===== config.mk =====
export PLATFORM = ihp-sg13g2
export DESIGN_NAME = uart_rx_mv_flat
export DESIGN_NICKNAME = d
export VERILOG_FILES = /design/src/rtl/uart_rx_mv_if.sv /design/src/rtl/uart_rx_mv.sv /design/src/flat_wrapper.sv
export SDC_FILE = /design/constraint.sdc
export NUM_CORES = 1
export LEC_CHECK = 0
export BUFFER_PORTS_ARGS = -buffer_cell sg13g2_buf_2
export CORE_ASPECT_RATIO = 1.25
export CORE_MARGIN = 20
export CORE_UTILIZATION = 40
export CTS_BUF_LIST = sg13g2_buf_16
export CTS_CLUSTER_SIZE = 5
export DETAILED_ROUTE_END_ITERATION = 8
export GPL_TIMING_DRIVEN = 0
export PLACE_DENSITY = 0.67
export SLEW_MARGIN = 20
export SYNTH_ARGS = -nofsm -noshare
export SYNTH_HDL_FRONTEND = slang
export SYNTH_SLANG_ARGS = --single-unit

===== constraint.sdc =====
create_clock -name clk -period 1.6 [get_ports clk]
set_input_delay 0.48 -clock clk [delete_from_list [all_inputs] [get_ports clk]]
set_output_delay 0.48 -clock clk [all_outputs]
set_load 0.005 [all_outputs]

===== src/rtl/uart_rx_mv_if.sv =====
// uart_rx_mv_if: output stream of the UART receiver.
//
// One received word per transfer, with its parity/framing flags.
// Handshake: the producer raises m_valid with m_data/m_parity_err/m_frame_err
// stable. It holds all of them until a cycle where m_valid & m_ready are both
// high at the rising clk edge. That edge is the transfer. m_ready may be
// driven freely and does not depend on m_valid.
//
// Signals:
//   m_data        received word (DATA_WIDTH bits, first received bit in bit 0)
//   m_parity_err  parity mismatch for m_data
//   m_frame_err   a stop bit of m_data's frame was sampled 0
//   m_valid       m_data and flags are valid
//   m_ready       consumer accepts the word
interface uart_rx_mv_if #(
    parameter int DATA_WIDTH = 8
);
    logic [DATA_WIDTH-1:0] m_data;
    logic                  m_parity_err;
    logic                  m_frame_err;
    logic                  m_valid;
    logic                  m_ready;

    modport master (
        output m_data,
        output m_parity_err,
        output m_frame_err,
        output m_valid,
        input  m_ready
    );

    modport slave (
        input  m_data,
        input  m_parity_err,
        input  m_frame_err,
        input  m_valid,
        output m_ready
    );
endinterface


===== src/rtl/uart_rx_mv.sv =====
// uart_rx_mv: parametrised UART receiver with majority-vote sampling.
//
// The serial input passes through a 2-flop synchroniser; everything else
// works on the synchronised line rx. Each bit lasts P = prescale clk cycles,
// with P latched when the start bit begins. Within a bit, rx is sampled at
// cnt = H-1, H and H+1 (H = P>>1). The bit value is the majority of those
// three samples, decided at cnt = H+1. A start bit whose majority is 1 is
// treated as noise and dropped. Frames carry DATA_WIDTH data bits (LSB first),
// an optional parity bit and one or two stop bits. A finished word goes into
// a one-entry holding register. If that register is still full and is not
// being emptied, the new word is dropped and overrun pulses.
//
// Ports:
//   clk, rst      system clock, asynchronous active-high reset
//   s_data        serial line (idle high)
//   parity_en     a parity bit follows the data bits
//   parity_type   0 = even, 1 = odd
//   stop2         check two stop bits
//   prescale      clk cycles per bit (>= 4, else start edges are ignored)
//   m             output stream (master side of uart_rx_mv_if)
//   overrun       one-cycle pulse: a completed frame was dropped
//   busy          receiver FSM is not idle
//   dbg_state_o   current FSM state encoding, for observation only
//
// DATA_WIDTH is meant to be 5..9.
module uart_rx_mv #(
    parameter int DATA_WIDTH     = 8,
    parameter int PRESCALE_WIDTH = 6
) (
    input  logic                      clk,
    input  logic                      rst,
    input  logic                      s_data,
    input  logic                      parity_en,
    input  logic                      parity_type,
    input  logic                      stop2,
    input  logic [PRESCALE_WIDTH-1:0] prescale,
    uart_rx_mv_if.master              m,
    output logic                      overrun,
    output logic                      busy,
    output logic [2:0]                dbg_state_o
);

    localparam int IDX_W = 4;

    typedef enum logic [2:0] {
        S_IDLE   = 3'd0,
        S_START  = 3'd1,
        S_DATA   = 3'd2,
        S_PARITY = 3'd3,
        S_STOP1  = 3'd4,
        S_STOP2  = 3'd5
    } state_t;

    // Synchroniser.
    logic rx_meta_q;
    logic rx_q;
    logic rx;

    // Receiver state.
    state_t                    state_q, state_d;
    logic [PRESCALE_WIDTH-1:0] cnt_q, cnt_d;
    logic [PRESCALE_WIDTH-1:0] p_q, p_d;
    logic [IDX_W-1:0]          bit_idx_q, bit_idx_d;
    logic [DATA_WIDTH-1:0]     shift_q, shift_d;
    logic                      smp0_q, smp0_d;
    logic                      smp1_q, smp1_d;
    logic                      perr_q, perr_d;
    logic                      ferr_q, ferr_d;

    // Holding register and status.
    logic [DATA_WIDTH-1:0]     data_q, data_d;
    logic                      par_out_q, par_out_d;
    logic                      frm_out_q, frm_out_d;
    logic                      valid_q, valid_d;
    logic                      ovr_q, ovr_d;

    // Bit-timing decode.
    logic [PRESCALE_WIDTH-1:0] half;
    logic                      at_s0;
    logic                      at_s1;
    logic                      at_dec;
    logic                      at_last;
    logic                      maj;
    logic                      exp_par;
    logic                      complete;
    logic                      accept;

    assign rx = rx_q;

    always_ff @(posedge clk or posedge rst) begin
        if (rst) begin
            rx_meta_q <= 1'b1;
            rx_q      <= 1'b1;
        end else begin
            rx_meta_q <= s_data;
            rx_q      <= rx_meta_q;
        end
    end

    assign half    = p_q >> 1;
    assign at_s0   = (cnt_q == half - 1'b1);
    assign at_s1   = (cnt_q == half);
    assign at_dec  = (cnt_q == half + 1'b1);
    assign at_last = (cnt_q == p_q - 1'b1);

    // The third sample is rx itself in the decision cycle.
    assign maj     = (smp0_q & smp1_q) | (smp0_q & rx) | (smp1_q & rx);

    // Odd parity expects the complement of the data XOR.
    assign exp_par = (^shift_q) ^ parity_type;

    assign accept  = valid_q & m.m_ready;

    always_comb begin
        state_d   = state_q;
        cnt_d     = cnt_q;
        p_d       = p_q;
        bit_idx_d = bit_idx_q;
        shift_d   = shift_q;
        smp0_d    = smp0_q;
        smp1_d    = smp1_q;
        perr_d    = perr_q;
        ferr_d    = ferr_q;
        data_d    = data_q;
        par_out_d = par_out_q;
        frm_out_d = frm_out_q;
        valid_d   = valid_q;
        ovr_d     = 1'b0;
        complete  = 1'b0;

        if (state_q != S_IDLE) begin
            cnt_d = at_last ? '0 : cnt_q + 1'b1;
            if (at_s0) smp0_d = rx;
            if (at_s1) smp1_d = rx;
        end

        unique case (state_q)
            S_IDLE: begin
                // The cycle that sees the falling edge is cnt = 0 of the
                // start bit, so the counter resumes at 1.
                if (!rx && (prescale >= PRESCALE_WIDTH'(4))) begin
                    state_d   = S_START;
                    p_d       = prescale;
                    cnt_d     = PRESCALE_WIDTH'(1);
                    bit_idx_d = '0;
                    perr_d    = 1'b0;
                    ferr_d    = 1'b0;
                end
            end

            S_START: begin
                if (at_dec && maj) begin
                    // The line went back high: treat it as noise.
                    state_d = S_IDLE;
                    cnt_d   = '0;
                end else if (at_last) begin
                    state_d = S_DATA;
                end
            end

            S_DATA: begin
                if (at_dec) shift_d = {maj, shift_q[DATA_WIDTH-1:1]};
                if (at_last) begin
                    if (bit_idx_q == IDX_W'(DATA_WIDTH - 1)) begin
                        bit_idx_d = '0;
                        state_d   = parity_en ? S_PARITY : S_STOP1;
                    end else begin
                        bit_idx_d = bit_idx_q + 1'b1;
                    end
                end
            end

            S_PARITY: begin
                if (at_dec && (maj != exp_par)) perr_d = 1'b1;
                if (at_last) state_d = S_STOP1;
            end

            S_STOP1: begin
                if (at_dec && !maj) ferr_d = 1'b1;
                if (stop2) begin
                    if (at_last) state_d = S_STOP2;
                end else if (at_dec) begin
                    // Finishing mid-stop-bit leaves the rest of the bit to
                    // catch the next start edge early.
                    complete = 1'b1;
                    state_d  = S_IDLE;
                    cnt_d    = '0;
                end
            end

            S_STOP2: begin
                if (at_dec) begin
                    if (!maj) ferr_d = 1'b1;
                    complete = 1'b1;
                    state_d  = S_IDLE;
                    cnt_d    = '0;
                end
            end

            default: begin
                state_d = S_IDLE;
                cnt_d   = '0;
            end
        endcase

        // A full register may take a new word only if it is emptied in the
        // same cycle; otherwise the new word is lost.
        if (complete) begin
            if (!valid_q || accept) begin
                data_d    = shift_q;
                par_out_d = perr_q;
                frm_out_d = ferr_d;
                valid_d   = 1'b1;
            end else begin
                ovr_d = 1'b1;
            end
        end else if (accept) begin
            valid_d = 1'b0;
        end
    end

    always_ff @(posedge clk or posedge rst) begin
        if (rst) begin
            state_q   <= S_IDLE;
            cnt_q     <= '0;
            p_q       <= '0;
            bit_idx_q <= '0;
            shift_q   <= '0;
            smp0_q    <= 1'b1;
            smp1_q    <= 1'b1;
            perr_q    <= 1'b0;
            ferr_q    <= 1'b0;
            data_q    <= '0;
            par_out_q <= 1'b0;
            frm_out_q <= 1'b0;
            valid_q   <= 1'b0;
            ovr_q     <= 1'b0;
        end else begin
            state_q   <= state_d;
            cnt_q     <= cnt_d;
            p_q       <= p_d;
            bit_idx_q <= bit_idx_d;
            shift_q   <= shift_d;
            smp0_q    <= smp0_d;
            smp1_q    <= smp1_d;
            perr_q    <= perr_d;
            ferr_q    <= ferr_d;
            data_q    <= data_d;
            par_out_q <= par_out_d;
            frm_out_q <= frm_out_d;
            valid_q   <= valid_d;
            ovr_q     <= ovr_d;
        end
    end

    assign m.m_data       = data_q;
    assign m.m_parity_err = par_out_q;
    assign m.m_frame_err  = frm_out_q;
    assign m.m_valid      = valid_q;
    assign overrun        = ovr_q;
    assign busy           = (state_q != S_IDLE);
    assign dbg_state_o    = state_q;

endmodule

===== src/flat_wrapper.sv =====
// flat-port wrapper written by rule: the top's interface ports become plain ports
module uart_rx_mv_flat 
#(
    parameter int DATA_WIDTH     = 8,
    parameter int PRESCALE_WIDTH = 6
)
  (clk, rst, s_data, parity_en, parity_type, stop2, prescale, overrun, busy, dbg_state_o, m_m_data, m_m_parity_err, m_m_frame_err, m_m_valid, m_m_ready);
  uart_rx_mv_if #(.DATA_WIDTH(DATA_WIDTH)) m_i ();
  input  logic clk;
  input  logic rst;
  input  logic s_data;
  input  logic parity_en;
  input  logic parity_type;
  input  logic stop2;
  input  logic [PRESCALE_WIDTH-1:0] prescale;
  output logic overrun;
  output logic busy;
  output logic [2:0] dbg_state_o;
  output wire logic [$bits(m_i.m_data)-1:0] m_m_data;
  output wire logic [$bits(m_i.m_parity_err)-1:0] m_m_parity_err;
  output wire logic [$bits(m_i.m_frame_err)-1:0] m_m_frame_err;
  output wire logic [$bits(m_i.m_valid)-1:0] m_m_valid;
  input wire logic [$bits(m_i.m_ready)-1:0] m_m_ready;
  assign m_m_data = m_i.m_data;
  assign m_m_parity_err = m_i.m_parity_err;
  assign m_m_frame_err = m_i.m_frame_err;
  assign m_m_valid = m_i.m_valid;
  assign m_i.m_ready = m_m_ready;
  uart_rx_mv #(.DATA_WIDTH(DATA_WIDTH), .PRESCALE_WIDTH(PRESCALE_WIDTH)) u_core (.clk(clk), .rst(rst), .s_data(s_data), .parity_en(parity_en), .parity_type(parity_type), .stop2(stop2), .prescale(prescale), .m(m_i), .overrun(overrun), .busy(busy), .dbg_state_o(dbg_state_o));
endmodule

==> impl_metrics.csv, run 1 <==
group,metric,value,unit
timing,timing.fmax,617,MHz
hold_path,holdCritPathClass,"flop to flop",
drt,drt_first_iter_violations,93,
timing,unrepaired_setup_endpoints_after_global_routing,"yes",
worst_setup_path,setup.worst_path.start_class,"flop",
timing,slew_viol_final,0,
placed_design,detailed_place.area,5140,sq um
drt,ant_nets,0,
grt,grt_usage,5.49,%
drt,detail_route.drc_violations,0,
drt,detail_route.first_pass.iterations,4,
logic_synthesis,synth-seq-area-share,46.5,%
clock_tree,tritoncts,"built",
grt,grt_antenna_before_repair,0,
grt,grt_pass1_wl,13800,um
timing,timing.final.setup_violations,10,
timing,hold_viol_final,0,
logic_synthesis,post_synth_instance_area,4740,sq um
logic_synthesis,yosysUniqueCellTypes,29,
drt,routed_wire_length_per_instance,24.5,um
status,status,"complete, but fails checks",
pwr,power-per-cell-area,850,nW/um^2
timing,transition_time_of_the_tightest_slew_check_pin,0.264,ns
timing,minimum_clock_period_after_layout,1.62,ns
layout,area.growth.synth_to_final,27.0,%
pwr,power.leakage,373,nW
layout,mostFrequentLayoutCell,"sg13g2_buf_1",
layout,nets,378,
drt,detailroute.via_count,2170,
clock_tree,insertion_delay,0.16,ns
floorplanning,design.die.area,22200,sq um
layout,mostFrequentLayoutCells,"sg13g2_buf_1 (51), sg13g2_buf_2 (40), sg13g2_dfrbpq_1 (39)",
logic_synthesis,ys_ff_latch,45,
clock_tree,clock_tree.htree_level_count,3,
placed_design,place.port_buffers,28,
pwr,ir_drop_worst_case_vdd,8.29,mV
placed_design,routabilityCongestion,0.515,
grt,first_global_vias,2204,
clock_tree,cts-root-buf,"sg13g2_buf_16",
run,timing.max_cap.violations,0,
clock_tree,cts.path.max_buffers,2,
logic_synthesis,synthFlopType,"sg13g2_dfrbpq_1",
floorplanning,row_count,31,
floorplanning,dieWidth,137,um
layout,post_route_cells_drive_above_1_share,21.9,%
worst_setup_path,crit_path_top_delay_cell,"sg13g2_dfrbpq_2",
worst_setup_path,crit_family,"simple AND/OR/NAND/NOR gates",
timing,layout_skew,0.00583,ns
clock_tree,clk_pin_slew,0.02,ns
logic_synthesis,yosysWarnings,1,
worst_setup_path,timing.critical_path.to_type,"flop",
placed_design,place.detailed.hpwl,6090,um
logic_synthesis,synthesis.nets,282,
floorplanning,floorplan.initialDensity,41.7,%
floorplanning,top_level_ports,29,
floorplanning,die_h,162,um
timing,setup_slack,-0.0215,ns
worst_setup_path,timing.critical_path.arrival,1.66,ns
worst_setup_path,critical_path_peak_fanout,8,
timing,slew_headroom,89.5,%
floorplanning,n_tap_cell,0,
timing,fin_crit_sh,101,%
timing,fanout_violations,0,
pwr,total_power,5.11,mW
worst_setup_path,worst_path_largest_cell_delay,0.20,ns
worst_setup_path,most_frequent_cp_cell,"sg13g2_mux2_1",
worst_setup_path,worst-path-buf-inv,3,
clock_tree,number_of_clock_buffers_inserted_by_tritoncts,9,
layout,diodes_inserted,0,
logic_synthesis,syn-instance-count,269,
worst_setup_path,worst-setup-path-type,"flop to flop",
layout,layout.core_utilization,52.9,%
worst_setup_path,critPathRequiredTime,1.64,ns
worst_setup_path,crit_chain,"nand4_1 -> buf_1 -> mux2_1 -> o21ai_1 -> nand3_1 -> or3_1 -> nand2b_2 -> buf_8 -> buf_16 -> mux2_1",
grt,grt-ovfl-total,0,
status,violations,"negative setup slack",
grt,grt_max_degree,9,
drt,routed_via_density,5.93,
floorplanning,core_area,11400,sq um
layout,finalInstanceArea,6010,sq um
clock_tree,num_clock_sinks,45,
logic_synthesis,synth.avg_cell_area,17.6,sq um
drt,wl,8970,um
layout,layout.filler_cells,649,
clock_tree,hold_buffers,0,
==> state kept, by name, summed over array words and instances (netlist names) <==
signal,count
u_core.p_q,6
u_core.ferr_q,1
u_core.m.m_parity_err,1
u_core.smp1_q,1
u_core.dbg_state_o,3
u_core.shift_q,8
u_core.rx,1
u_core.perr_q,1
u_core.smp0_q,1
u_core.m.m_data,8
u_core.overrun,1
u_core.cnt_q,6
u_core.rx_meta_q,1
u_core.m.m_frame_err,1
u_core.bit_idx_q,4
u_core.m.m_valid,1
==> layer usage <==
layer / vias to the layer above / wire length [um] / GRT usage, %
Metal4: 0 / 240 / 0
Metal3: 45 / 3750 / 8.44
Metal1: 1162 / - / -
Metal2: 963 / 4980 / 14.3
Metal5: - / 0 / 0
==> cell type report <==
type | instances | area [sq um] | share of cell area (%)
Buffer | 11 | 112 | 1.87
Clock buffer | 9 | 408 | 6.79
Clock inverter | 3 | 16.3 | 0.271
Inverter | 12 | 67.1 | 1.12
Multi-Input combinational cell | 197 | 2360 | 39.2
Sequential cell | 45 | 2220 | 36.8
Timing Repair Buffer | 89 | 840 | 14.0
==> metrics by stage <==
stage	std cells	hold WS, ns	setup WS, ns	TNS [ns]
final	366	0.191	-0.0215	-0.130
after CTS	353	0.192	0.000987	0
after floorplan	269	0.184	0.0665	0
after global routing	366	0.204	-0.125	-1.59
after global placement	297	0.186	-0.239	-12.78
after detailed placement	317	0.186	-0.484	-8.53
==> power by group <==
group          internal [mW]  switching, mW
registers               1.88          0.125
logic                  0.988          0.943
clock network          0.822          0.358
total                   3.69           1.43
==> final timing paths <==
kind	endpoint	slack (ns)	startpoint	cells past startpoint
max	u_core.m.m_frame_err$_DFFE_PP0P_	-0.02	u_core.p_q[3]$_DFFE_PP0P_	10
min	u_core.rx$_DFF_PP1_	0.19	u_core.rx_meta_q$_DFF_PP1_	0
max reg2reg	u_core.m.m_frame_err$_DFFE_PP0P_	-0.02	u_core.p_q[3]$_DFFE_PP0P_	10
min reg2reg	u_core.rx$_DFF_PP1_	0.19	u_core.rx_meta_q$_DFF_PP1_	0
max in group asynchronous	u_core.m.m_data[7]$_DFFE_PP0P_	0.17	rst	6
min in group asynchronous	u_core.bit_idx_q[3]$_DFFE_PP0P_	0.71	rst	3
==> kinds of logic after synthesis <==
family / share of synthesized area (%)
muxes: 12.6
and+or+nand+nor: 19.8
buffers and inverters: 5.40
xor gates and xnor gates: 7.35
AOI/OAI and AO/OA: 8.23
DFF: 46.5
==> what timing repair did <==
item                                    in CTS  in global routing
setup buffers                               26                 19
pin swaps                                    9                 15
endpoints found under the setup margin      32                 40
resized for setup                           16                 21
==> synth_stat cells, types with 7 or more instances <==
master	count	area share, %
sg13g2_nand2_1	15	2.3
sg13g2_mux2_1	33	13
sg13g2_xor2_1	9	2.8
sg13g2_nand2b_1	15	2.9
sg13g2_buf_1	8	1.2
sg13g2_a21o_1	7	1.9
sg13g2_nor2b_1	12	2.3
sg13g2_xnor2_1	15	4.6
sg13g2_dfrbpq_1	45	47
sg13g2_o21ai_1	13	2.5
sg13g2_nor2_1	11	1.7
sg13g2_nand4_1	9	2.1
sg13g2_inv_1	12	1.4
sg13g2_nand3_1	10	1.9
sg13g2_a21oi_1	11	2.1
Power figures use the tool's default switching activity.
==> run 2: changes to the inputs <==
CORE_UTILIZATION = 35   (was 40)
PLACE_DENSITY = 0.61   (was 0.67)
==> run 2 against run 1 <==
  * The flow now finishes without violations
  * Maximum frequency grew 3.4%
  * Sequential power is essentially flat
  * Sequential cell count is the same
  * Core utilization shrank 7.2 points
  * Register-to-register slack gained 0.05 ns
  * Sequential share of layout area grew 0.51 points
  * Critical endpoint is now u_core.cnt_q[4]$_DFF_PP0_
==> impl_metrics.csv, run 2 (same netlist as run 1, synthesis figures left out) <==
group,metric,value,unit
pwr,ir_drop_worst_case_vdd,7.09,mV
grt,grt-ovfl-total,0,
floorplanning,dieWidth,144,um
clock_tree,tritoncts,"built",
layout,area.growth.synth_to_final,24.8,%
worst_setup_path,setup.worst_path.start_class,"flop",
timing,fin_crit_sh,98.0,%
layout,post_route_cells_drive_above_1_share,21.4,%
placed_design,dp_worst_setup_slack,-0.508,ns
layout,diodes_inserted,0,
timing,slew_viol_final,0,
drt,routed_via_density,6.10,
pwr,power.leakage,475,nW
run,timing.max_cap.violations,0,
worst_setup_path,most_frequent_cp_cell,"sg13g2_buf_8",
placed_design,place.port_buffers,28,
placed_design,place.detailed.hpwl,6110,um
floorplanning,n_tap_cell,0,
pwr,power.clock.fraction,23.1,%
drt,detail_route.drc_violations,0,
drt,drt_first_iter_violations,119,
worst_setup_path,crit_family,"compound AO/OA/AOI/OAI gates",
hold_path,holdCritPathClass,"flop to flop",
worst_setup_path,critPathRequiredTime,1.64,ns
timing,timing.fmax,638,MHz
clock_tree,clock_tree.htree_level_count,3,
drt,detail_route.first_pass.iterations,4,
clock_tree,cts.path.max_buffers,2,
pwr,netSwitchingFraction,27.4,%
timing,transition_time_of_the_tightest_slew_check_pin,0.271,ns
drt,ant_nets,0,
grt,first_global_vias,2186,
placed_design,routabilityCongestion,0.513,
layout,mostFrequentLayoutCells,"sg13g2_dfrbpq_1 (43), sg13g2_buf_2 (38), sg13g2_mux2_1 (33)",
grt,grt_pass1_wl,13800,um
grt,grt_antenna_before_repair,0,
timing,unrepaired_setup_endpoints_after_global_routing,"yes",
floorplanning,top_level_ports,29,
floorplanning,core_area,12900,sq um
worst_setup_path,worst-setup-path-type,"flop to flop",
floorplanning,die_h,170,um
worst_setup_path,crit_chain,"buf_8 -> buf_8 -> xor2_1 -> mux2_1 -> a21o_1 -> nand4_1 -> buf_4 -> a21oi_2 -> o21ai_1 -> and3_1",
worst_setup_path,worst_r2r_path_depth,10,
clock_tree,insertion_delay,0.16,ns
layout,mostFrequentLayoutCell,"sg13g2_dfrbpq_1",
timing,minimum_clock_period_after_layout,1.57,ns
worst_setup_path,worst_path_largest_cell_delay,0.20,ns
worst_setup_path,crit_path_top_delay_cell,"sg13g2_mux2_1",
worst_setup_path,timing.critical_path.to_type,"flop",
grt,grt_usage,4.96,%
floorplanning,design.die.area,24500,sq um
layout,nets,362,
status,status,"finished, final reports clean",
clock_tree,number_of_clock_buffers_inserted_by_tritoncts,9,
timing,fanout_violations,0,
drt,routed_wire_length_per_instance,24.3,um
hold_path,hold-path-cell-count,0,
grt,grt_max_degree,9,
worst_setup_path,critical_path_cell_count,10,
pwr,total_power,5.06,mW
timing,slew_headroom,89.2,%
floorplanning,row_count,33,
pwr,cellInternalPower,3.67,mW
pwr,power.share.combinational,37.6,%
timing,layout_skew,0.00389,ns
clock_tree,hold_buffers,0,
floorplanning,floorplan.initialDensity,36.6,%
timing,hold_viol_final,0,
pwr,switching_power,1.38,mW
clock_tree,num_clock_sinks,45,
worst_setup_path,critical_path_peak_fanout,8,
timing,timing.final.setup_violations,0,
timing,setup_slack,0.0324,ns
pwr,seq_power_share,39.4,%
clock_tree,clk_pin_slew,0.02,ns
clock_tree,cts-root-buf,"sg13g2_buf_16",
pwr,power-per-cell-area,855,nW/um^2
worst_setup_path,worst-path-buf-inv,3,
drt,detailroute.via_count,2135,
drt,wl,8500,um
layout,layout.filler_cells,771,
worst_setup_path,timing.critical_path.arrival,1.61,ns
[run 2: cell count changes in the layout (fill, tap and decap cells not counted), moves of 2 or more]
cell / change
sg13g2_buf_1: -19
sg13g2_buf_16: -2
sg13g2_buf_2: -2
sg13g2_buf_8: +7
sg13g2_dfrbpq_1: +4
sg13g2_dfrbpq_2: -4
sg13g2_nor2b_1: +3
sg13g2_nor2b_2: -3
[run 2: worst paths after layout]
kind	slack, ns	end	from
setup / recovery	0.03	u_core.cnt_q[4]$_DFF_PP0_	u_core.cnt_q[2]$_DFF_PP0_
max in group asynchronous	0.24	u_core.shift_q[4]$_DFFE_PP0P_	rst
setup reg to reg	0.03	u_core.cnt_q[4]$_DFF_PP0_	u_core.cnt_q[2]$_DFF_PP0_
hold / removal	0.19	u_core.rx$_DFF_PP1_	u_core.rx_meta_q$_DFF_PP1_
hold reg to reg	0.19	u_core.rx$_DFF_PP1_	u_core.rx_meta_q$_DFF_PP1_
min in group asynchronous	0.78	u_core.shift_q[2]$_DFFE_PP0P_	rst
[run 2: cell type report]
type                       instances  area (sq um)  area share [%]
buffer                            14           169            2.85
clock buffer                       9           408            6.90
clock inverter                     3          16.3           0.276
inverter                          12          65.3            1.10
multi-input combinational        197          2340            39.6
sequential                        45          2210            37.3
timing repair buffer              70           702            11.9
[run 2: timing repair]
action | in CTS | in global routing
setup endpoints to repair | 34 | 29
cloned | 0 | 0
setup buffers | 16 | 8
gates resized for setup | 17 | 18
pin swaps | 8 | 16
[run 2: stage by stage]
step                      hold slack [ns]  cells  utilization [%]  area [sq um]  setup TNS [ns]
final                               0.190    350             45.7          5910               0
after global routing                0.199    350             45.7          5910           -1.12
after CTS                           0.193    343             44.5          5760               0
after detailed placement            0.185    316             39.7          5130           -9.21
after global placement              0.186    297             38.6          4990          -14.61
after floorplan                     0.184    269                -          4740               0
[run 2: power groups by stage]
stage | Combinational [mW] | Clock [mW] | Sequential, mW
4_1_cts | 1.73 | 1.19 | 1.99
3_5_place_dp | 1.58 | 0 | 1.99
3_3_place_gp | 1.49 | 0 | 1.99
5_1_grt | 2.07 | 1.23 | 2.01
6_report | 1.90 | 1.17 | 1.99
2_1_floorplan | 1.23 | 0 | 1.96
[run 2: worst reg2reg max path, delay by kind of cell (launching register included)]
| kind | cells | stage delay, ns |
|---|---|---|
| buffers and inverters | 3 | 0.28 |
| AOI/OAI and AO/OA | 3 | 0.40 |
| muxes | 1 | 0.20 |
| xor gates and xnor gates | 1 | 0.17 |
| DFF | 1 | 0.18 |
| and+or+nand+nor | 2 | 0.22 |
[run 2: layer usage]
metal / routed length, um / vias to the layer above / track usage (%)
Metal1: - / 1131 / -
Metal2: 4720 / 967 / 13.3
Metal4: 183 / 0 / 0
Metal5: 0 / - / 0
Metal3: 3600 / 37 / 7.32
==> run 3: changes to the inputs <==
PLACE_DENSITY = 0.59   (was 0.61)
SKIP_LAST_GASP = 1   (was not set)
clock period = 2 ns   (was 1.6 ns; I/O delays follow)
==> run 3 against run 2 <==
  * Sequential power decreased by 21%
  * Clock skew decreased by 0.00059 ns
  * Die area unchanged
  * Sequential cell count unchanged
  * Critical endpoint is now u_core.dbg_state_o[2]$_DFFE_PP0P_
==> impl_metrics.csv, run 3 (same netlist as run 1, synthesis figures left out) <==
group,metric,value,unit
floorplanning,die_h,170,um
floorplanning,core_area,12900,sq um
timing,timing.final.setup_violations,0,
layout,mostFrequentLayoutCells,"sg13g2_dfrbpq_1 (45), sg13g2_mux2_1 (33), sg13g2_buf_2 (31)",
worst_setup_path,worst-setup-path-type,"flop to flop",
timing,fin_crit_sh,90.7,%
layout,nets,341,
timing,transition_time_of_the_tightest_slew_check_pin,0.277,ns
layout,area.growth.synth_to_final,17.8,%
grt,grt_max_degree,9,
worst_setup_path,critPathRequiredTime,2.04,ns
clock_tree,hold_buffers,0,
floorplanning,row_count,33,
layout,post_route_cells_drive_above_1_share,15.2,%
layout,mostFrequentLayoutCell,"sg13g2_dfrbpq_1",
timing,slew_headroom,88.9,%
timing,hold_viol_final,0,
timing,unrepaired_setup_endpoints_after_global_routing,"no",
grt,grt-ovfl-total,0,
timing,timing.fmax,551,MHz
pwr,ir_drop_worst_case_vdd,7.87,mV
clock_tree,tritoncts,"built",
placed_design,routabilityCongestion,0.512,
worst_setup_path,timing.critical_path.arrival,1.86,ns
drt,detailroute.via_count,2000,
pwr,power.leakage,492,nW
drt,detail_route.drc_violations,0,
timing,minimum_clock_period_after_layout,1.81,ns
grt,grt_pass1_wl,13200,um
timing,slew_viol_final,0,
clock_tree,cts-root-buf,"sg13g2_buf_16",
floorplanning,floorplan.initialDensity,36.6,%
pwr,total_power,3.82,mW
grt,first_global_vias,2167,
worst_setup_path,critical_path_peak_fanout,8,
clock_tree,number_of_clock_buffers_inserted_by_tritoncts,9,
pwr,power-per-cell-area,684,nW/um^2
clock_tree,insertion_delay,0.16,ns
drt,routed_wire_length_per_instance,25.2,um
worst_setup_path,timing.critical_path.to_type,"flop",
run,timing.max_cap.violations,0,
clock_tree,clock_tree.htree_level_count,3,
drt,drt_first_iter_violations,98,
floorplanning,n_tap_cell,0,
placed_design,place.port_buffers,28,
hold_path,holdCritPathClass,"flop to flop",
layout,diodes_inserted,0,
timing,layout_skew,0.00330,ns
status,status,"finished, final reports clean",
grt,grt_usage,4.84,%
drt,ant_nets,0,
drt,routed_via_density,6.08,
drt,detail_route.first_pass.iterations,4,
timing,fanout_violations,0,
floorplanning,top_level_ports,29,
layout,layout.core_utilization,43.2,%
placed_design,place.detailed.hpwl,6260,um
timing,final.setup.tns,0,ns
timing,holdWs,0.193,ns
floorplanning,design.die.area,24500,sq um
grt,grt_antenna_before_repair,0,
clock_tree,cts.path.max_buffers,2,
worst_setup_path,setup.worst_path.start_class,"flop",
drt,wl,8280,um
clock_tree,num_clock_sinks,45,
clock_tree,clk_pin_slew,0.02,ns
floorplanning,dieWidth,144,um
run 3: changes by cell type in the layout (fill, tap and decap cells not counted), moves of 3 or more:
cell and delta:
sg13g2_buf_2 -7, sg13g2_buf_1 -6, sg13g2_buf_8 -6, sg13g2_a21oi_1 +3
sg13g2_a21oi_2 -3
run 3: area by class of cell:
cell class	instances	area (sq um)
Fill cell	792	7350
Multi-Input combinational cell	197	2300
Sequential cell	45	2200
Clock buffer	9	408
Timing Repair Buffer	48	403
Buffer	15	191
Inverter	12	65.3
Clock inverter	3	16.3
run 3: per-stage QoR:
stage,setup WS [ns],std cells,area (sq um)
after floorplan,0.407,269,4740
after global placement,0.00726,297,4990
after detailed placement,-0.0940,316,5130
after CTS,0.0153,329,5560
after global routing,0.000697,329,5580
final,0.185,329,5580
run 3: what timing repair did:
| item | CTS | global route |
|---|---|---|
| resized for setup | 0 | 4 |
| pin swaps | 0 | 1 |
| setup buffers | 1 | 0 |
| setup endpoints to repair | 8 | 16 |
run 3: worst paths after layout:
kind / from / endpoint / slack, ns / cells after the start
min: u_core.rx_meta_q$_DFF_PP1_ / u_core.rx$_DFF_PP1_ / 0.19 / 0
min in group asynchronous: rst / u_core.dbg_state_o[1]$_DFFE_PP0P_ / 0.74 / 2
max in group asynchronous: rst / u_core.m.m_data[2]$_DFFE_PP0P_ / 0.65 / 5
max reg2reg: u_core.p_q[2]$_DFFE_PP0P_ / u_core.dbg_state_o[2]$_DFFE_PP0P_ / 0.19 / 9
max: u_core.p_q[2]$_DFFE_PP0P_ / u_core.dbg_state_o[2]$_DFFE_PP0P_ / 0.19 / 9
min reg2reg: u_core.rx_meta_q$_DFF_PP1_ / u_core.rx$_DFF_PP1_ / 0.19 / 0
run 3: where the power goes:
group | internal, mW | switching [mW]
registers | 1.49 | 0.0883
logic | 0.625 | 0.665
clock network | 0.658 | 0.292
run 3: critical path: stages, from the launching register on:
cell,delay [ns]
sg13g2_dfrbpq_1,0.20
sg13g2_buf_4,0.09
sg13g2_buf_1,0.16
sg13g2_nor4_1,0.21
sg13g2_xnor2_1,0.11
sg13g2_nor4_2,0.24
sg13g2_nand2_1,0.18
sg13g2_o21ai_1,0.13
sg13g2_nand3_1,0.18
sg13g2_mux2_1,0.18
run 3: layer usage:
layer / vias up / global-route usage [%] / routed length (um)
Metal1: 1085 / - / -
Metal2: 891 / 11.6 / 4260
Metal3: 24 / 8.20 / 3910
Metal4: 0 / 0 / 102
Metal5: - / 0 / 0
